--- config.mk ---
export PLATFORM = asap7
export DESIGN_NAME = ecc_secded_decoder
export DESIGN_NICKNAME = d
export VERILOG_FILES = /design/src/rtl/ecc_secded_decoder.sv
export SDC_FILE = /design/constraint.sdc
export NUM_CORES = 1
export LEC_CHECK = 0
export ABC_AREA = 1
export BUFFER_PORTS_ARGS = -buffer_cell BUFx4_ASAP7_75t_R
export CAP_MARGIN = 30
export CORE_MARGIN = 2
export CORE_UTILIZATION = 64
export CORNER = WC
export DETAILED_ROUTE_END_ITERATION = 16
export PLACE_DENSITY = 0.88
export SETUP_SLACK_MARGIN = 20.0
export SYNTH_ARGS = -nofsm -noshare
export SYNTH_HDL_FRONTEND = slang
export SYNTH_SLANG_ARGS = --single-unit
--- constraint.sdc ---
# times in ps, capacitances in fF
create_clock -name clk -period 1161 [get_ports clk]
set_input_delay 0 -clock clk [delete_from_list [all_inputs] [get_ports clk]]
set_output_delay 0 -clock clk [all_outputs]
set_load 5 [all_outputs]
--- src/rtl/ecc_secded_decoder.sv ---
// Two-stage SECDED (extended Hamming) decoder with valid/ready handshakes on both sides.
// Optional error counters are compiled in when ECC_DEC_ERR_CNT_EN is defined.
module ecc_secded_decoder #(
    parameter int DATA_W = 32,
    // Smallest P with 2**P >= DATA_W+P+1, unrolled for the supported width range
    localparam int P    = (DATA_W <= 4)  ? 3 :
                          (DATA_W <= 11) ? 4 :
                          (DATA_W <= 26) ? 5 :
                          (DATA_W <= 57) ? 6 :
                          (DATA_W <= 120) ? 7 : 8,
    localparam int N    = DATA_W + P,
    localparam int CW_W = N + 1
) (
    input  logic              clk,
    input  logic              rst_n,
    input  logic [CW_W-1:0]   cw_i,
    input  logic              valid_i,
    output logic              ready_o,
    output logic [DATA_W-1:0] data_o,
    output logic              valid_o,
    input  logic              ready_i,
    output logic              err_corr_o,
    output logic              err_uncorr_o,
    output logic [P-1:0]      syndrome_o
`ifdef ECC_DEC_ERR_CNT_EN
    ,
    input  logic              cnt_clr_i,
    output logic [15:0]       corr_cnt_o,
    output logic [15:0]       uncorr_cnt_o
`endif
);

    localparam logic [P-1:0] N_LAST = P'(N);

    logic              s1_valid_q;
    logic [CW_W-1:0]   s1_cw_q;
    logic [P-1:0]      s1_syn_q;
    logic [P-1:0]      s1_syn_d;
    logic              s1_par_q;
    logic              s1_par_d;

    logic              s2_valid_q;
    logic [DATA_W-1:0] s2_data_q;
    logic [DATA_W-1:0] s2_data_d;
    logic              s2_corr_q;
    logic              s2_corr_d;
    logic              s2_uncorr_q;
    logic              s2_uncorr_d;
    logic [P-1:0]      s2_syn_q;

    logic              s1_adv;
    logic              s2_take;
    logic [CW_W-1:0]   cw_fix;

    assign s2_take = ~s2_valid_q | ready_i;
    assign s1_adv  = s1_valid_q & s2_take;
    assign ready_o = ~s1_valid_q | s1_adv;

    always_comb begin
        s1_syn_d = '0;
        for (int unsigned pos = 1; pos < CW_W; pos++) begin
            if (cw_i[pos]) s1_syn_d ^= P'(pos);
        end
        s1_par_d = ^cw_i;
    end

    always_ff @(posedge clk or negedge rst_n) begin
        if (!rst_n) begin
            s1_valid_q <= 1'b0;
            s1_cw_q    <= '0;
            s1_syn_q   <= '0;
            s1_par_q   <= 1'b0;
        end else if (ready_o) begin
            s1_valid_q <= valid_i;
            if (valid_i) begin
                s1_cw_q  <= cw_i;
                s1_syn_q <= s1_syn_d;
                s1_par_q <= s1_par_d;
            end
        end
    end

    // Q=1 means an odd number of flips: correctable unless S points past the codeword.
    always_comb begin
        int unsigned j;
        cw_fix      = s1_cw_q;
        s2_corr_d   = 1'b0;
        s2_uncorr_d = 1'b0;
        if (s1_par_q) begin
            if (s1_syn_q == '0) begin
                s2_corr_d = 1'b1;
            end else if (s1_syn_q <= N_LAST) begin
                s2_corr_d = 1'b1;
                cw_fix[s1_syn_q] = ~s1_cw_q[s1_syn_q];
            end else begin
                s2_uncorr_d = 1'b1;
            end
        end else if (s1_syn_q != '0) begin
            s2_uncorr_d = 1'b1;
        end

        j         = 0;
        s2_data_d = '0;
        for (int unsigned pos = 1; pos < CW_W; pos++) begin
            if ((pos & (pos - 1)) != 0) begin
                s2_data_d[j] = cw_fix[pos];
                j++;
            end
        end
    end

    always_ff @(posedge clk or negedge rst_n) begin
        if (!rst_n) begin
            s2_valid_q  <= 1'b0;
            s2_data_q   <= '0;
            s2_corr_q   <= 1'b0;
            s2_uncorr_q <= 1'b0;
            s2_syn_q    <= '0;
        end else if (s2_take) begin
            s2_valid_q <= s1_valid_q;
            if (s1_valid_q) begin
                s2_data_q   <= s2_data_d;
                s2_corr_q   <= s2_corr_d;
                s2_uncorr_q <= s2_uncorr_d;
                s2_syn_q    <= s1_syn_q;
            end
        end
    end

    assign valid_o      = s2_valid_q;
    assign data_o       = s2_data_q;
    assign err_corr_o   = s2_corr_q;
    assign err_uncorr_o = s2_uncorr_q;
    assign syndrome_o   = s2_syn_q;

`ifdef ECC_DEC_ERR_CNT_EN
    logic [15:0] corr_cnt_q;
    logic [15:0] uncorr_cnt_q;
    logic        beat;

    assign beat = s2_valid_q & ready_i;

    always_ff @(posedge clk or negedge rst_n) begin
        if (!rst_n) begin
            corr_cnt_q   <= '0;
            uncorr_cnt_q <= '0;
        end else if (cnt_clr_i) begin
            corr_cnt_q   <= '0;
            uncorr_cnt_q <= '0;
        end else begin
            if (beat && s2_corr_q && (corr_cnt_q != '1))
                corr_cnt_q <= corr_cnt_q + 16'd1;
            if (beat && s2_uncorr_q && (uncorr_cnt_q != '1))
                uncorr_cnt_q <= uncorr_cnt_q + 16'd1;
        end
    end

    assign corr_cnt_o   = corr_cnt_q;
    assign uncorr_cnt_o = uncorr_cnt_q;
`endif

endmodule

--- asap7_excerpts/config.mk ---
# Excerpt of asap7/config.mk
# The design's config.mk overrides what is set with ?=.
export DONT_USE_CELLS          = *x1p*_ASAP7* *xp*_ASAP7*
export DONT_USE_CELLS          += SDF* ICG*
export PLACE_DENSITY ?= 0.60
export MIN_ROUTING_LAYER       ?= M2
export MIN_CLK_ROUTING_LAYER   ?= M4
export MAX_ROUTING_LAYER       ?= M7
--- asap7_excerpts/tech.lef ---
# Excerpt of asap7/lef/asap7_tech_1x_201209.lef
LAYER M2
  TYPE ROUTING ;
  DIRECTION HORIZONTAL ;
  WIDTH 0.018 ;
  PITCH 0.045 0.036 ;
END M2
LAYER M3
  TYPE ROUTING ;
  DIRECTION VERTICAL ;
  PITCH 0.036 ;
  WIDTH 0.018 ;
END M3
LAYER M4
  TYPE ROUTING ;
  DIRECTION HORIZONTAL ;
  PITCH 0.048 ;
  WIDTH 0.024 ;
END M4
LAYER M5
  TYPE ROUTING ;
  DIRECTION VERTICAL ;
  PITCH 0.048 ;
  WIDTH 0.024 ;
END M5
LAYER M6
  TYPE ROUTING ;
  DIRECTION HORIZONTAL ;
  PITCH 0.064 ;
  WIDTH 0.032 ;
END M6
LAYER M7
  TYPE ROUTING ;
  DIRECTION VERTICAL ;
  PITCH 0.064 ;
  WIDTH 0.032 ;
  TYPE ROUTING ;
  DIRECTION VERTICAL ;
END M7
# Excerpt of asap7/lef/asap7sc7p5t_28_R_1x_220121a.lef
SITE asap7sc7p5t
  CLASS CORE ;
  SIZE 0.054 BY 0.270 ;
END asap7sc7p5t
--- asap7_excerpts/setRC.tcl ---
# Excerpt of asap7/setRC.tcl
# Resistance in kohm and capacitance in fF, per um of wire. Final timing uses extracted values instead.
set_layer_rc -layer M2 -resistance 4.62311E-02 -capacitance 1.84542E-01
set_layer_rc -layer M3 -resistance 3.63251E-02 -capacitance 1.53955E-01
set_layer_rc -layer M4 -resistance 2.03083E-02 -capacitance 1.89434E-01
set_layer_rc -layer M5 -resistance 1.93005E-02 -capacitance 1.71593E-01
set_layer_rc -layer M6 -resistance 1.18619E-02 -capacitance 1.76146E-01
set_layer_rc -layer M7 -resistance 1.25311E-02 -capacitance 1.47030E-01
set_wire_rc -signal -resistance 3.23151E-02 -capacitance 1.73323E-01
set_wire_rc -clock -resistance 5.13971E-02 -capacitance 1.44549E-01
--- asap7_excerpts/cells.lib ---
/* An excerpt, not the whole library; the values are those that the flow read. It holds, for a
   selection of cell families, the type with the most total area after synthesis of run 1. It also
   covers part of the worst setup path after synthesis of run 1. Some of that path's arcs have their
   delay table, in full. Where several tables fit an arc's edges, the slowest sets its delay; tables
   that set no delay on this path are left out. Further tables are examples, with their first few
   index points only. All files have the units and conditions of the first. Everything else is left
   out. */
/* asap7/lib/NLDM/asap7sc7p5t_AO_RVT_SS_nldm_211120.lib.gz */
library (asap7sc7p5t_AO_RVT_SS_nldm_211120) {
  delay_model : table_lookup;
  capacitive_load_unit (1,ff);
  leakage_power_unit : "1pW";
  time_unit : "1ps";
  voltage_unit : "1V";
  nom_temperature : 100;
  nom_voltage : 0.63;
  operating_conditions (PVT_0P63V_100C) {
    process : 1;
    temperature : 100;
    voltage : 0.63;
  }
  lu_table_template (delay_template_7x7_x1) {
    variable_1 : input_net_transition;
    variable_2 : total_output_net_capacitance;
  }
  cell (AO21x1_ASAP7_75t_R) {
    area : 0.08748;
    leakage_power () {
      value : 1595.57;
    }
    pin (Y) {
      direction : output;
      function : "(A1 * A2) + (B)";
      timing () {
        related_pin : "B";
        timing_sense : positive_unate;
        timing_type : combinational;
        when : "(!A1 * A2)";
        cell_rise (delay_template_7x7_x1) {
          index_1 ("5, 10, 20, 40, 80, 160, 320");
          index_2 ("0.72, 1.44, 2.88, 5.76, 11.52, 23.04, 46.08");
          values ( \
            "19.6543, 24.6058, 34.0038, 52.509, 89.3497, 162.938, 310.063", \
            "21.4816, 26.4092, 35.837, 54.3619, 91.2158, 164.803, 311.894", \
            "25.0036, 29.9268, 39.3891, 57.9067, 94.7838, 168.369, 315.478", \
            "30.6768, 35.6699, 45.143, 63.7159, 100.612, 174.238, 321.329", \
            "38.6171, 43.681, 53.1996, 71.8767, 108.809, 182.415, 329.525", \
            "49.503, 54.7643, 64.3441, 82.9674, 120.145, 193.583, 340.705", \
            "64.017, 69.8778, 79.7196, 98.3889, 135.352, 209.259, 356.42" \
          );
        }
      }
    }
    pin (A1) {
      direction : input;
      capacitance : 0.514506;
    }
    pin (A2) {
      direction : input;
      capacitance : 0.528252;
    }
    pin (B) {
      direction : input;
      capacitance : 0.529141;
    }
  }
}
/* asap7/lib/NLDM/asap7sc7p5t_INVBUF_RVT_SS_nldm_220122.lib.gz */
library (asap7sc7p5t_INVBUF_RVT_SS_nldm_211120) {
  lu_table_template (delay_template_7x7_x1) {
    variable_1 : input_net_transition;
    variable_2 : total_output_net_capacitance;
  }
  cell (BUFx2_ASAP7_75t_R) {
    area : 0.0729;
    pin (Y) {
      direction : output;
      function : "A";
      timing () {
        related_pin : "A";
        timing_sense : positive_unate;
        timing_type : combinational;
        cell_fall (delay_template_7x7_x1) {
          index_1 ("5, 10, 20, 40, 80, 160, 320");
          index_2 ("1.44, 2.88, 5.76, 11.52, 23.04, 46.08, 92.16");
          values ( \
            "27.6902, 32.3373, 40.2369, 54.6986, 82.7959, 138.678, 250.223", \
            "29.3422, 33.9744, 41.8852, 56.3616, 84.4575, 140.361, 251.908", \
            "32.9584, 37.607, 45.5072, 60.0092, 88.1342, 144.035, 255.588", \
            "39.9892, 44.6455, 52.5143, 66.8659, 94.9252, 150.788, 262.339", \
            "51.0861, 56.051, 64.2226, 78.8034, 106.827, 162.144, 273.686", \
            "65.5947, 71.0918, 79.6918, 94.6481, 122.853, 178.479, 288.892", \
            "84.2326, 90.3932, 99.7744, 115.247, 143.56, 199.475, 310.949" \
          );
        }
      }
    }
    pin (A) {
      direction : input;
      capacitance : 0.5065;
    }
  }
}
/* asap7/lib/NLDM/asap7sc7p5t_OA_RVT_SS_nldm_211120.lib.gz */
library (asap7sc7p5t_OA_RVT_SS_nldm_211120) {
  cell (OAI21x1_ASAP7_75t_R) {
    area : 0.11664;
    leakage_power () {
      value : 1909.21;
    }
    pin (Y) {
      direction : output;
      function : "(!A1 * !A2) + (!B)";
    }
    pin (A1) {
      direction : input;
      capacitance : 1.02824;
    }
    pin (A2) {
      direction : input;
      capacitance : 0.874367;
    }
    pin (B) {
      direction : input;
      capacitance : 1.16756;
    }
  }
}
/* asap7/lib/NLDM/asap7sc7p5t_SEQ_RVT_SS_nldm_220123.lib */
library (asap7sc7p5t_SEQ_RVT_SS_nldm_220123) {
  power_lut_template (passive_power_template_7x1) {
    variable_1 : input_transition_time;
  }
  cell (DFFASRHQNx1_ASAP7_75t_R) {
    area : 0.37908;
    leakage_power () {
      value : 4004.39;
    }
    pin (QN) {
      direction : output;
      function : "IQN";
    }
    pin (CLK) {
      direction : input;
      capacitance : 0.433982;
      internal_power () {
        when : "(!D * !RESETN * !SETN * !QN)";
        rise_power (passive_power_template_7x1) {
          index_1 ("5, 10");
          values ( \
            "0.212268, 0.210696" \
          );
        }
      }
    }
    pin (D) {
      direction : input;
      capacitance : 0.527811;
    }
    pin (RESETN) {
      direction : input;
      capacitance : 0.704025;
    }
    pin (SETN) {
      direction : input;
      capacitance : 1.02641;
    }
    ff (IQN,IQNN) {
      clear : "!SETN";
      clocked_on : "CLK";
      next_state : "!D";
      preset : "!RESETN";
    }
  }
}
/* asap7/lib/NLDM/asap7sc7p5t_SIMPLE_RVT_SS_nldm_211120.lib.gz */
library (asap7sc7p5t_SIMPLE_RVT_SS_nldm_211120) {
  cell (NOR2x1_ASAP7_75t_R) {
    area : 0.08748;
    leakage_power () {
      value : 1352.53;
    }
    pin (Y) {
      direction : output;
      function : "(!A * !B)";
    }
    pin (A) {
      direction : input;
      capacitance : 0.940205;
    }
    pin (B) {
      direction : input;
      capacitance : 0.955654;
    }
  }
  cell (XOR2x2_ASAP7_75t_R) {
    area : 0.16038;
    leakage_power () {
      value : 3291.53;
    }
    pin (Y) {
      direction : output;
      function : "(A * !B) + (!A * B)";
    }
    pin (A) {
      direction : input;
      capacitance : 0.847255;
    }
    pin (B) {
      direction : input;
      capacitance : 0.901156;
    }
  }
}
Word level (Yosys, flattened, before mapping). Index checks and enable logic that the tools add are counted.

$add $sub $neg: 0. Multiply operators: 0. Divide/modulo/power cells: 0. $lt $le $gt $ge: 3. Equality and inequality tests: 0. Shift operators: 0. Mux-type cells: 53. Bitwise logic cells: 43. Reduce and logical (&&, ||, !) cells: 6.

Operators with widths (count): $mux 39 (3); $mux 5 (16); $mux 6 (7); $bwmux 39 (1); $not 3->3 (13); $reduce_xor 39->1 (1); $mux 4 (8); $not 2->2 (13); $not 4->4 (5); $mux 3 (4); $mux 1 (10); $lt 6x7->1 const B (1); $bmux 1 s6 (1); $demux 1 s6 (1); $ge 6x1->1 const B (1); $le 6x6->1 const B (1); $logic_not 6->1 (1); $reduce_bool 6->1 (1); $not 1->1 const A (5); $not 5->5 (1); $mux 2 (2); $reduce_and 2->1 (2); $not 1->1 (3); $or 1x1->1 (2); 2 further kinds (2).

Register bits after elaboration: 88. Bits in latches: 0. Memory bits (writable): 0. Memory bits (read-only): 0. Bits of input ports: 43. Output and inout port bits: 42. Logic and storage cells: 114. Memories: 0.

Logic depth before layout (Yosys ltp). Gate-level depths: netlist of run 1.

Depth after elaboration: 70. Depth in mapped cells: 12. Depth with buffers taken out: 9.

Least setup slack after synthesis of run 1. Ideal clock, no wire load.

Path type: reg-to-reg. Start point: register s1_syn_q[1]. End point: register s2_data_q[22] (netlist: data_o[22]). Setup time: 36.9 ps. Arrival time: 466.9 ps. Data required time: 1124.1 ps. Setup slack: 657.2 ps. Stages on the path, launching flop included: 11. Path buffers: 2. Cell sequence: DFFASRHQNx1 -> BUFx2 -> NAND2x1 -> AO21x1 -> OAI22x1 -> NOR2x1 -> OAI21x1 -> OAI21x1 -> BUFx4f -> NOR3x1 -> OAI21x1.

Longest elaborated chain between the ends: 8. Elaborated cells on any way between the ends: 14. Those cells by class: 3 x order compare; 8 x mux; 1 x bitwise; 2 x reduce/logical.

RTL lines: start, declared (RTL line 37) `logic [P-1:0] s1_syn_q;`; start signal, assigned (RTL line 77) `s1_syn_q <= s1_syn_d;`; $lt 6x7->1 (implied by the code) / $ge 6x1->1 (equally long branches) (RTL line 94) `cw_fix[s1_syn_q] = ~s1_cw_q[s1_syn_q];`; $logic_and 1x1->1 (implied by the code) (RTL line 94); $mux 1 (implied by the code) (RTL line 94); $demux 1 s6 (RTL line 94); $bwmux 39 (RTL line 94); $mux 39 (RTL line 92) `end else if (s1_syn_q <= N_LAST) begin`; $mux 39 (*) (RTL line 90) `if (s1_syn_q == '0) begin`; $mux 39 (*) (RTL line 89) `if (s1_par_q) begin`; end signal, assigned (RTL line 122) `s2_data_q <= s2_data_d;`; end, declared (RTL line 43) `logic [DATA_W-1:0] s2_data_q;`.

Mark *: on every way between the ends. The rest lies on a longest branch, timed or not. The select of a mux whose other input is x is not followed. A chain may end at the register's enable or synchronous reset.

Final worst setup path of run 1.
Start point: register s1_syn_q[0]. End point: register s2_data_q[24] (netlist: data_o[24]).

The elaborated chain is that of the path after synthesis.

Use of the excerpt's cells after synthesis of run 1.
Instances and area: DFFASRHQNx1 (count 88, area 33.359 µm²); XOR2x2 (count 59, area 9.462 µm²); AO21x1 (count 91, area 7.961 µm²); NOR2x1 (count 87, area 7.611 µm²); OAI21x1 (count 47, area 5.482 µm²); BUFx2 (count 24, area 1.750 µm²); other types (20) (count 236, area 21.972 µm²); total (count 632, area 87.597 µm²).

Cell delays on the worst setup path before layout of run 1. Ideal clock, no wire load.

Path type: reg-to-reg. Launch clock arrival: 0.0 ps.

Arc by arc: DFFASRHQNx1 (arc CLK to QN, edges rise to fall, input slew 0.0 ps, fanout 4, load 3.45 fF, arc delay 106.1 ps, output arrival 106.1 ps); BUFx2 (arc A to Y, edges fall to fall, input slew 65.4 ps, fanout 10, load 6.44 fF, arc delay 61.7 ps, output arrival 167.7 ps); NAND2x1 (arc A to Y, edges fall to rise, input slew 40.0 ps, fanout 5, load 3.85 fF, arc delay 48.3 ps, output arrival 216.0 ps); AO21x1 (arc B to Y, edges rise to rise, input slew 68.0 ps, fanout 1, load 0.90 fF, arc delay 37.5 ps, output arrival 253.5 ps); OAI22x1 (arc B1 to Y, edges rise to fall, input slew 21.0 ps, fanout 1, load 0.95 fF, arc delay 18.6 ps, output arrival 272.0 ps); NOR2x1 (arc B to Y, edges fall to rise, input slew 21.0 ps, fanout 1, load 0.87 fF, arc delay 17.7 ps, output arrival 289.8 ps); OAI21x1 (arc A2 to Y, edges rise to fall, input slew 22.1 ps, fanout 1, load 0.87 fF, arc delay 16.0 ps, output arrival 305.8 ps); OAI21x1 (arc A2 to Y, edges fall to rise, input slew 25.9 ps, fanout 5, load 5.66 fF, arc delay 51.9 ps, output arrival 357.8 ps); BUFx4f (arc A to Y, edges rise to rise, input slew 90.8 ps, fanout 10, load 12.37 fF, arc delay 63.4 ps, output arrival 421.1 ps); NOR3x1 (arc A to Y, edges rise to fall, input slew 51.0 ps, fanout 1, load 0.87 fF, arc delay 26.1 ps, output arrival 447.3 ps); OAI21x1 (arc A2 to Y, edges fall to rise, input slew 29.9 ps, fanout 1, load 0.53 fF, arc delay 19.6 ps, output arrival 466.9 ps).

Arrival time: 466.9 ps. Data required time: 1124.1 ps. Setup slack: 657.2 ps.

==> flow_metrics.py, run 1 <==
metrics = {
    "run_status": {
        "outcome": "finished, final reports clean",
    },
    "worst_setup_path": {
        "worstPathRequired_ps": 1225,
        "crit-reg2reg-capture": "data_o[24]",
        "cp-start-kind": "register",
        "r2r_slack_ps": 326,
        "timing.critical_path.fanout_max": 25,
        "timing.rr.start": "s1_syn_q[0]",
        "crit_type": "reg2reg",
        "cp-end-kind": "register",
        "cp.arrival_ps": 899,
        "timing.reg2reg.worst_path_depth": 10,
    },
    "routing": {
        "route.antenna.remaining_nets": 0,
        "drt-vias-per-instance": 7.07,
        "router_iterations_before_antenna_repair": 4,
        "drt-wirelength-per-cell_um": 2.34,
        "post_route_drc": 0,
        "route.final.wire_length_um": 2340,
        "detailedRoute.firstIterationViolations": 295,
        "vias": 7045,
    },
    "die": {
        "initial_core_util": 0.665,
        "core_region_area_um2": 132,
        "fp.dieArea_um2": 246,
        "floorplan.io_pins": 85,
        "width_of_the_die_um": 15.7,
        "die_height_um": 15.7,
        "number_of_placement_rows": 42,
    },
    "min_path": {
        "hold_depth": 4,
        "hold_path_end": "s1_cw_q[23]",
        "min_path_type": "in2reg",
        "hold_start": "cw_i[23]",
    },
    "yosys": {
        "mappedNetlistArea_um2": 87.6,
        "post_synth.cell_area_avg_um2": 0.139,
        "synth.ff_latch_count": 88,
        "syn_inst": 632,
        "ys_types": 26,
        "synth_seq_area_share": 0.381,
        "synth_warnings": 1,
    },
    "sta": {
        "number_of_failing_setup_endpoints_in_the_final_timing_report": 0,
        "grt_setup_unrepaired": "no",
        "timing.clock.skew_ps": 7.26,
        "timing.final.hold_violations": 0,
        "timing.final.crit_share": 0.719,
        "max-slew-margin-rel": 0.170,
        "hold-worst-slack_ps": 5.59,
        "max_slew.worst_pin.slew_ps": 266,
        "slew_viol_final": 0,
        "sum_neg_setup_slack_ps": 0,
        "maximum_operating_frequency_mhz": 1200,
        "fin_crit_ps": 835,
    },
    "cts": {
        "clock_tree.root_cell": "BUFx4_ASAP7_75t_R",
        "clock_tree.buffer_depth": 2,
        "clk_transition_reported_paths_ps": 40,
        "cts_tree": "done",
        "insertion_delay_ps": 96,
        "cts_sinks": 88,
        "tritoncts.num_buffers": 9,
        "cts_htree_levels": 3,
    },
    "power": {
        "static-leakage-power_nw": 1080,
        "power.ir.vdd_worst_mv": 1.61,
        "power.density_cell_area_nw_per_um2": 3130,
    },
    "grt": {
        "first_global_vias": 6555,
        "grtUsageTotal": 0.115,
        "globalRouteOverflowTotal": 0,
        "global_route_wire_length_before_repair_um": 3620,
        "maximum_number_of_pins_on_one_net_before_global_route_repair": 79,
    },
    "run": {
        "maxCapViolCount": 0,
    },
    "finish": {
        "layout.cells.most_common": "BUFx2_ASAP7_75t_R",
        "fin_util": 0.841,
        "drive_above_1_share": 0.364,
        "layout.cells.most_common_list": "BUFx2_ASAP7_75t_R (128), BUFx4_ASAP7_75t_R (93), AO21x1_ASAP7_75t_R (90)",
        "finalNetCount": 951,
        "areaGrowthSynthToFinish_pct": 26.4,
        "antennaDiodeCount": 0,
    },
    "placement": {
        "placer_congestion": 0.593,
        "place.port_buffers": 84,
        "dpl.hpwl_um": 1450,
    },
}
==> through the flow <==
stage          cells  cell area, um2  setup WS [ps]  total power [mW]
5_1_grt          997             111            313             0.356
3_5_place_dp     858            99.9            353             0.291
3_3_place_gp     858            99.9            380             0.287
2_1_floorplan    719            91.4            657             0.261
4_1_cts          997             111            348             0.340
6_report         997             111            326             0.347
==> worst max-delay path by stage <==
stage,start,slack (ps),end,depth (start not counted)
after detailed placement,s1_syn_q[0],353,data_o[24],10
after floorplan,s1_syn_q[1],657,data_o[22],10
after global placement,s1_syn_q[0],380,data_o[30],10
final,s1_syn_q[0],326,data_o[24],10
after global routing,s1_syn_q[0],313,data_o[25],10
after CTS,s1_syn_q[0],348,data_o[24],10
==> cells by family (layout without fill, tap and decap cells) <==
kind of cell | count (synthesis) | count (layout) | synth area share
other | 1 | 88 | 0.000499
and+or+nand+nor | 213 | 213 | 0.241
buffers and inverters | 97 | 291 | 0.0661
xor gates and xnor gates | 69 | 69 | 0.126
AOI/OAI and AO/OA | 164 | 164 | 0.186
DFF | 88 | 88 | 0.381
==> sequential cells by signal, indices dropped and copies added (netlist names) <==
signal,count
err_uncorr_o,1
data_o,32
err_corr_o,1
s1_valid_q,1
s1_par_q,1
valid_o,1
s1_cw_q,39
s1_syn_q,6
syndrome_o,6
==> Yosys cell counts (all sizes together) <==
cell type | n | area, um2
AND4 | 1 | 0.102
XNOR2 | 10 | 1.60
XOR2 | 59 | 9.46
NOR3 | 32 | 5.13
OAI21 | 47 | 5.48
AO21 | 91 | 7.96
AND3 | 8 | 0.700
DFFASRHQN | 88 | 33.4
OA21 | 21 | 2.14
OR4 | 3 | 0.306
BUF | 35 | 3.00
OAI22 | 2 | 0.292
AND2 | 8 | 0.700
NAND2 | 61 | 5.34
NOR2 | 88 | 7.76
AOI22 | 1 | 0.146
TIEHI | 1 | 0.0437
INV | 62 | 2.78
AOI21 | 2 | 0.233
OR3 | 12 | 1.05
==> metal layers <==
| metal | part of all wire | routed length (um) | GRT usage | vias up |
|---|---|---|---|---|
| M5 | 0.036 | 85 | 0.0327 | 0 |
| M2 | 0.30 | 708 | 0.238 | 3743 |
| M4 | 0.13 | 302 | 0.0329 | 71 |
| M7 | 0 | 0 | 0 | - |
| M6 | 0 | 0 | 0 | 0 |
| M3 | 0.53 | 1240 | 0.254 | 739 |
| M1 | - | - | - | 2492 |
==> worst max-delay path, stage by stage (launching register included) <==
cell and delay (ps):
DFFASRHQNx1_ASAP7_75t_R 90, BUFx2_ASAP7_75t_R 94, INVx4_ASAP7_75t_R 90, NOR2x1_ASAP7_75t_R 39, OA21x2_ASAP7_75t_R 44, OA21x2_ASAP7_75t_R 37, OA21x2_ASAP7_75t_R 37, OAI21x1_ASAP7_75t_R 106
BUFx2_ASAP7_75t_R 157, NOR3x1_ASAP7_75t_R 60, OAI21x1_ASAP7_75t_R 27
==> where the power goes <==
part           internal (mW)  leakage [nW]  switching, mW
sequential            0.0827           204         0.0177
clock                 0.0195          28.8         0.0230
combinational         0.0826           848          0.120
==> final cells by class <==
cell class | count | area, um2
multi-input combinational | 446 | 48.4
sequential | 88 | 33.4
fill | 534 | 20.9
timing repair buffer | 213 | 18.1
tie | 88 | 3.85
inverter | 62 | 2.78
tap | 84 | 2.45
clock buffer | 14 | 1.59
clock inverter | 2 | 0.146
==> repair_timing <==
action / CTS / global route
hold buffers: 123 / 0
setup buffers: 0 / 0
hold endpoints to repair: 92 / 0
Power figures use the tool's default switching activity.
==> run 2: changes to the inputs <==
--- a/config.mk
+++ b/config.mk
@@ -5,14 +5,14 @@
 export SDC_FILE = /design/constraint.sdc
 export NUM_CORES = 1
 export LEC_CHECK = 0
-export ABC_AREA = 1
+export ABC_AREA = 0
 export BUFFER_PORTS_ARGS = -buffer_cell BUFx4_ASAP7_75t_R
 export CAP_MARGIN = 30
 export CORE_MARGIN = 2
-export CORE_UTILIZATION = 64
+export CORE_UTILIZATION = 53
 export CORNER = WC
 export DETAILED_ROUTE_END_ITERATION = 16
-export PLACE_DENSITY = 0.88
+export PLACE_DENSITY = 0.78
 export SETUP_SLACK_MARGIN = 20.0
 export SYNTH_ARGS = -nofsm -noshare
 export SYNTH_HDL_FRONTEND = slang
==> constraint.sdc (replaced) <==
# times in ps, capacitances in fF
create_clock -name clk -period 735 [get_ports clk]
set_input_delay 0 -clock clk [delete_from_list [all_inputs] [get_ports clk]]
set_output_delay 0 -clock clk [all_outputs]
set_load 5 [all_outputs]
==> run 2 against run 1 <==
Compared with the run above: global-route usage shrank 2.7 points; synthesized cell count shrank 3.3%; routed wire length shrank 12%; maximum frequency grew 32%; final cell count shrank 1.9%; critical path depth shrank 3; largest cell class unchanged; largest power group unchanged.
==> flow_metrics.py, run 2 <==
metrics = {
    "run_status": {
        "outcome": "finished, final reports clean",
    },
    "finish": {
        "fin_util": 0.688,
        "antennaDiodeCount": 0,
        "final_design_area_no_fill_um2": 107,
        "regMostFlops": "s1_cw_q",
        "drive_above_1_share": 0.397,
        "areaGrowthSynthToFinish_pct": 27.1,
        "finalNetCount": 924,
        "layout.cells.most_common": "BUFx2_ASAP7_75t_R",
        "largest_reg_flops": 39,
        "layout.cells.most_common_list": "BUFx2_ASAP7_75t_R (131), BUFx4_ASAP7_75t_R (93), DFFASRHQNx1_ASAP7_75t_R (88), TIEHIx1_ASAP7_75t_R (88), INVx1_ASAP7_75t_R (79)",
        "final_cell_count_no_fill": 978,
    },
    "routing": {
        "router_iterations_before_antenna_repair": 4,
        "route.antenna.remaining_nets": 0,
        "drt-m2-wl_um": 702,
        "wl_m4_um": 231,
        "route.m3.wl_um": 1050,
        "route.final.wire_length_um": 2060,
        "post_route_drc": 0,
        "vias": 6522,
        "detailedRoute.firstIterationViolations": 215,
        "drt-vias-per-instance": 6.67,
        "drt-wirelength-per-cell_um": 2.10,
    },
    "worst_setup_path": {
        "timing.critical_path.fanout_max": 32,
        "timing.critical_path.slowest_stage_cell": "DFFASRHQNx1_ASAP7_75t_R",
        "crit_type": "reg2reg",
        "cp.arrival_ps": 692,
        "cp_cell_sequence": "BUFx2 -> OR3x1 -> NOR2x1 -> OR4x1 -> OA211x2 -> AND5x1 -> OAI22x1",
        "cp-start-kind": "register",
        "worstPathRequired_ps": 794,
        "r2r_slack_ps": 102,
        "critPathMaxStageDelay_ps": 150,
        "cp-end-kind": "register",
    },
    "yosys": {
        "synth_flop_cell": "DFFASRHQNx1_ASAP7_75t_R",
        "synth_warnings": 1,
        "mappedNetlistArea_um2": 84.2,
        "syn_inst": 611,
        "synth_seq_area_share": 0.396,
        "asyncSetResetFlopFracSynth": 1.00,
        "ys_types": 27,
        "most_common_cell_in_the_synthesized_netlist": "DFFASRHQNx1_ASAP7_75t_R",
        "synth.area.top_cells": "DFFASRHQNx1_ASAP7_75t_R (40%), XNOR2x2_ASAP7_75t_R (12%), AO21x1_ASAP7_75t_R (6.8%)",
        "synth.ff_latch_count": 88,
        "post_synth.cell_area_avg_um2": 0.138,
        "netlist_top_cells_count": "DFFASRHQNx1_ASAP7_75t_R (88), INVx1_ASAP7_75t_R (79), AO21x1_ASAP7_75t_R (65)",
        "post-synth-top-area-cell": "DFFASRHQNx1_ASAP7_75t_R",
        "netlist.area_leader.share": 0.396,
    },
    "die": {
        "die_height_um": 16.6,
        "fp.dieArea_um2": 276,
        "number_of_placement_rows": 46,
        "floorplan.io_pins": 85,
        "width_of_the_die_um": 16.6,
        "core_region_area_um2": 156,
        "initial_core_util": 0.541,
    },
    "placement": {
        "place.port_buffers": 84,
        "dpl.hpwl_um": 1510,
        "pre_cts_ws_ps": 118,
        "dp_cells": 840,
        "placed_area_um2": 96.6,
        "placer_congestion": 0.599,
    },
    "cts": {
        "post-cts-setup-buffers": 0,
        "insertion_delay_ps": 95,
        "cts_tree": "done",
        "cts_sinks": 88,
        "clock_tree.buffer_depth": 2,
        "cts_htree_levels": 3,
        "clk_transition_reported_paths_ps": 40,
        "clock_tree.root_cell": "BUFx4_ASAP7_75t_R",
        "tritoncts.num_buffers": 9,
    },
    "sta": {
        "postLayoutSetupSlackWorst_ps": 102,
        "slew_viol_final": 0,
        "number_of_failing_setup_endpoints_in_the_final_timing_report": 0,
        "grt_setup_unrepaired": "no",
        "fin_crit_ps": 633,
        "timing.final.crit_share": 0.861,
        "timing.final.hold_violations": 0,
        "sum_neg_setup_slack_ps": 0,
        "maximum_operating_frequency_mhz": 1580,
        "max_slew.worst_pin.slew_ps": 227,
        "max-slew-margin-rel": 0.289,
        "timing.clock.skew_ps": 7.49,
        "hold-worst-slack_ps": 5.40,
    },
    "grt": {
        "first_global_vias": 6000,
        "globalRouteOverflowTotal": 0,
        "grtUsageTotal": 0.0886,
        "maximum_number_of_pins_on_one_net_before_global_route_repair": 64,
        "global_route_wire_length_before_repair_um": 3180,
    },
    "power": {
        "static-leakage-power_nw": 1040,
        "design_power_mw": 0.469,
        "power.density_cell_area_nw_per_um2": 4390,
        "power.ir.vdd_worst_mv": 1.53,
    },
    "min_path": {
        "min_path_type": "in2reg",
    },
    "run": {
        "maxCapViolCount": 0,
    },
}
## run 2: metal layers
| metal | GRT usage | part of all wire | up-vias |
|---|---|---|---|
| M2 | 0.188 | 0.34 | 3542 |
| M3 | 0.186 | 0.51 | 441 |
| M7 | 0 | 0 | - |
| M5 | 0.0224 | 0.034 | 0 |
| M6 | 0 | 0 | 0 |
| M4 | 0.0323 | 0.11 | 61 |
| M1 | - | - | 2478 |
## run 2: cell families after synthesis
| logic type | share of synthesized area |
|---|---|
| AO/OA/AOI/OAI | 0.190 |
| XOR/XNOR | 0.137 |
| buffers and inverters | 0.0837 |
| flip-flops | 0.396 |
| other | 0.000520 |
| AND/OR/NAND/NOR | 0.192 |
## run 2: worst paths after layout
| check | startpoint | to | cells after the start |
|---|---|---|---|
| min in group asynchronous | rst_n | data_o[22] | 5 |
| worst min register to register | data_o[8] | data_o[8] | 1 |
| worst max register to register | s1_syn_q[1] | data_o[7] | 7 |
| max in group asynchronous | rst_n | syndrome_o[2] | 5 |
| worst max-delay path | s1_syn_q[1] | data_o[7] | 7 |
| worst min-delay path | cw_i[10] | s1_cw_q[10] | 4 |
## run 2: repair_timing
action / CTS / global route
endpoints found under the hold margin: 106 / 3
setup endpoints to repair: 0 / 0
hold buffers: 119 / 3
## run 2: layout make-up
type / instances / area [um2]
clock buffers: 11 / 1.06
inverters: 80 / 3.51
repair buffers: 216 / 18.4
well taps: 92 / 2.68
fillers: 789 / 48.6
clock inverters: 5 / 0.394
tie cells: 88 / 3.85
flip-flops and latches: 88 / 33.4
multi-input cells: 398 / 43.7
## run 2: worst max-delay path: cells and delay by family (launching register included)
| kind | cells | cell delay, ps |
|---|---|---|
| compound gates | 2 | 129 |
| buf+inv | 1 | 86 |
| flops | 1 | 150 |
| simple gates | 4 | 226 |
## run 2: power by group
part / total, mW / switching, mW / internal, mW
Clock: 0.0591 / 0.0372 / 0.0218
Combinational: 0.260 / 0.137 / 0.122
Sequential: 0.150 / 0.0238 / 0.126
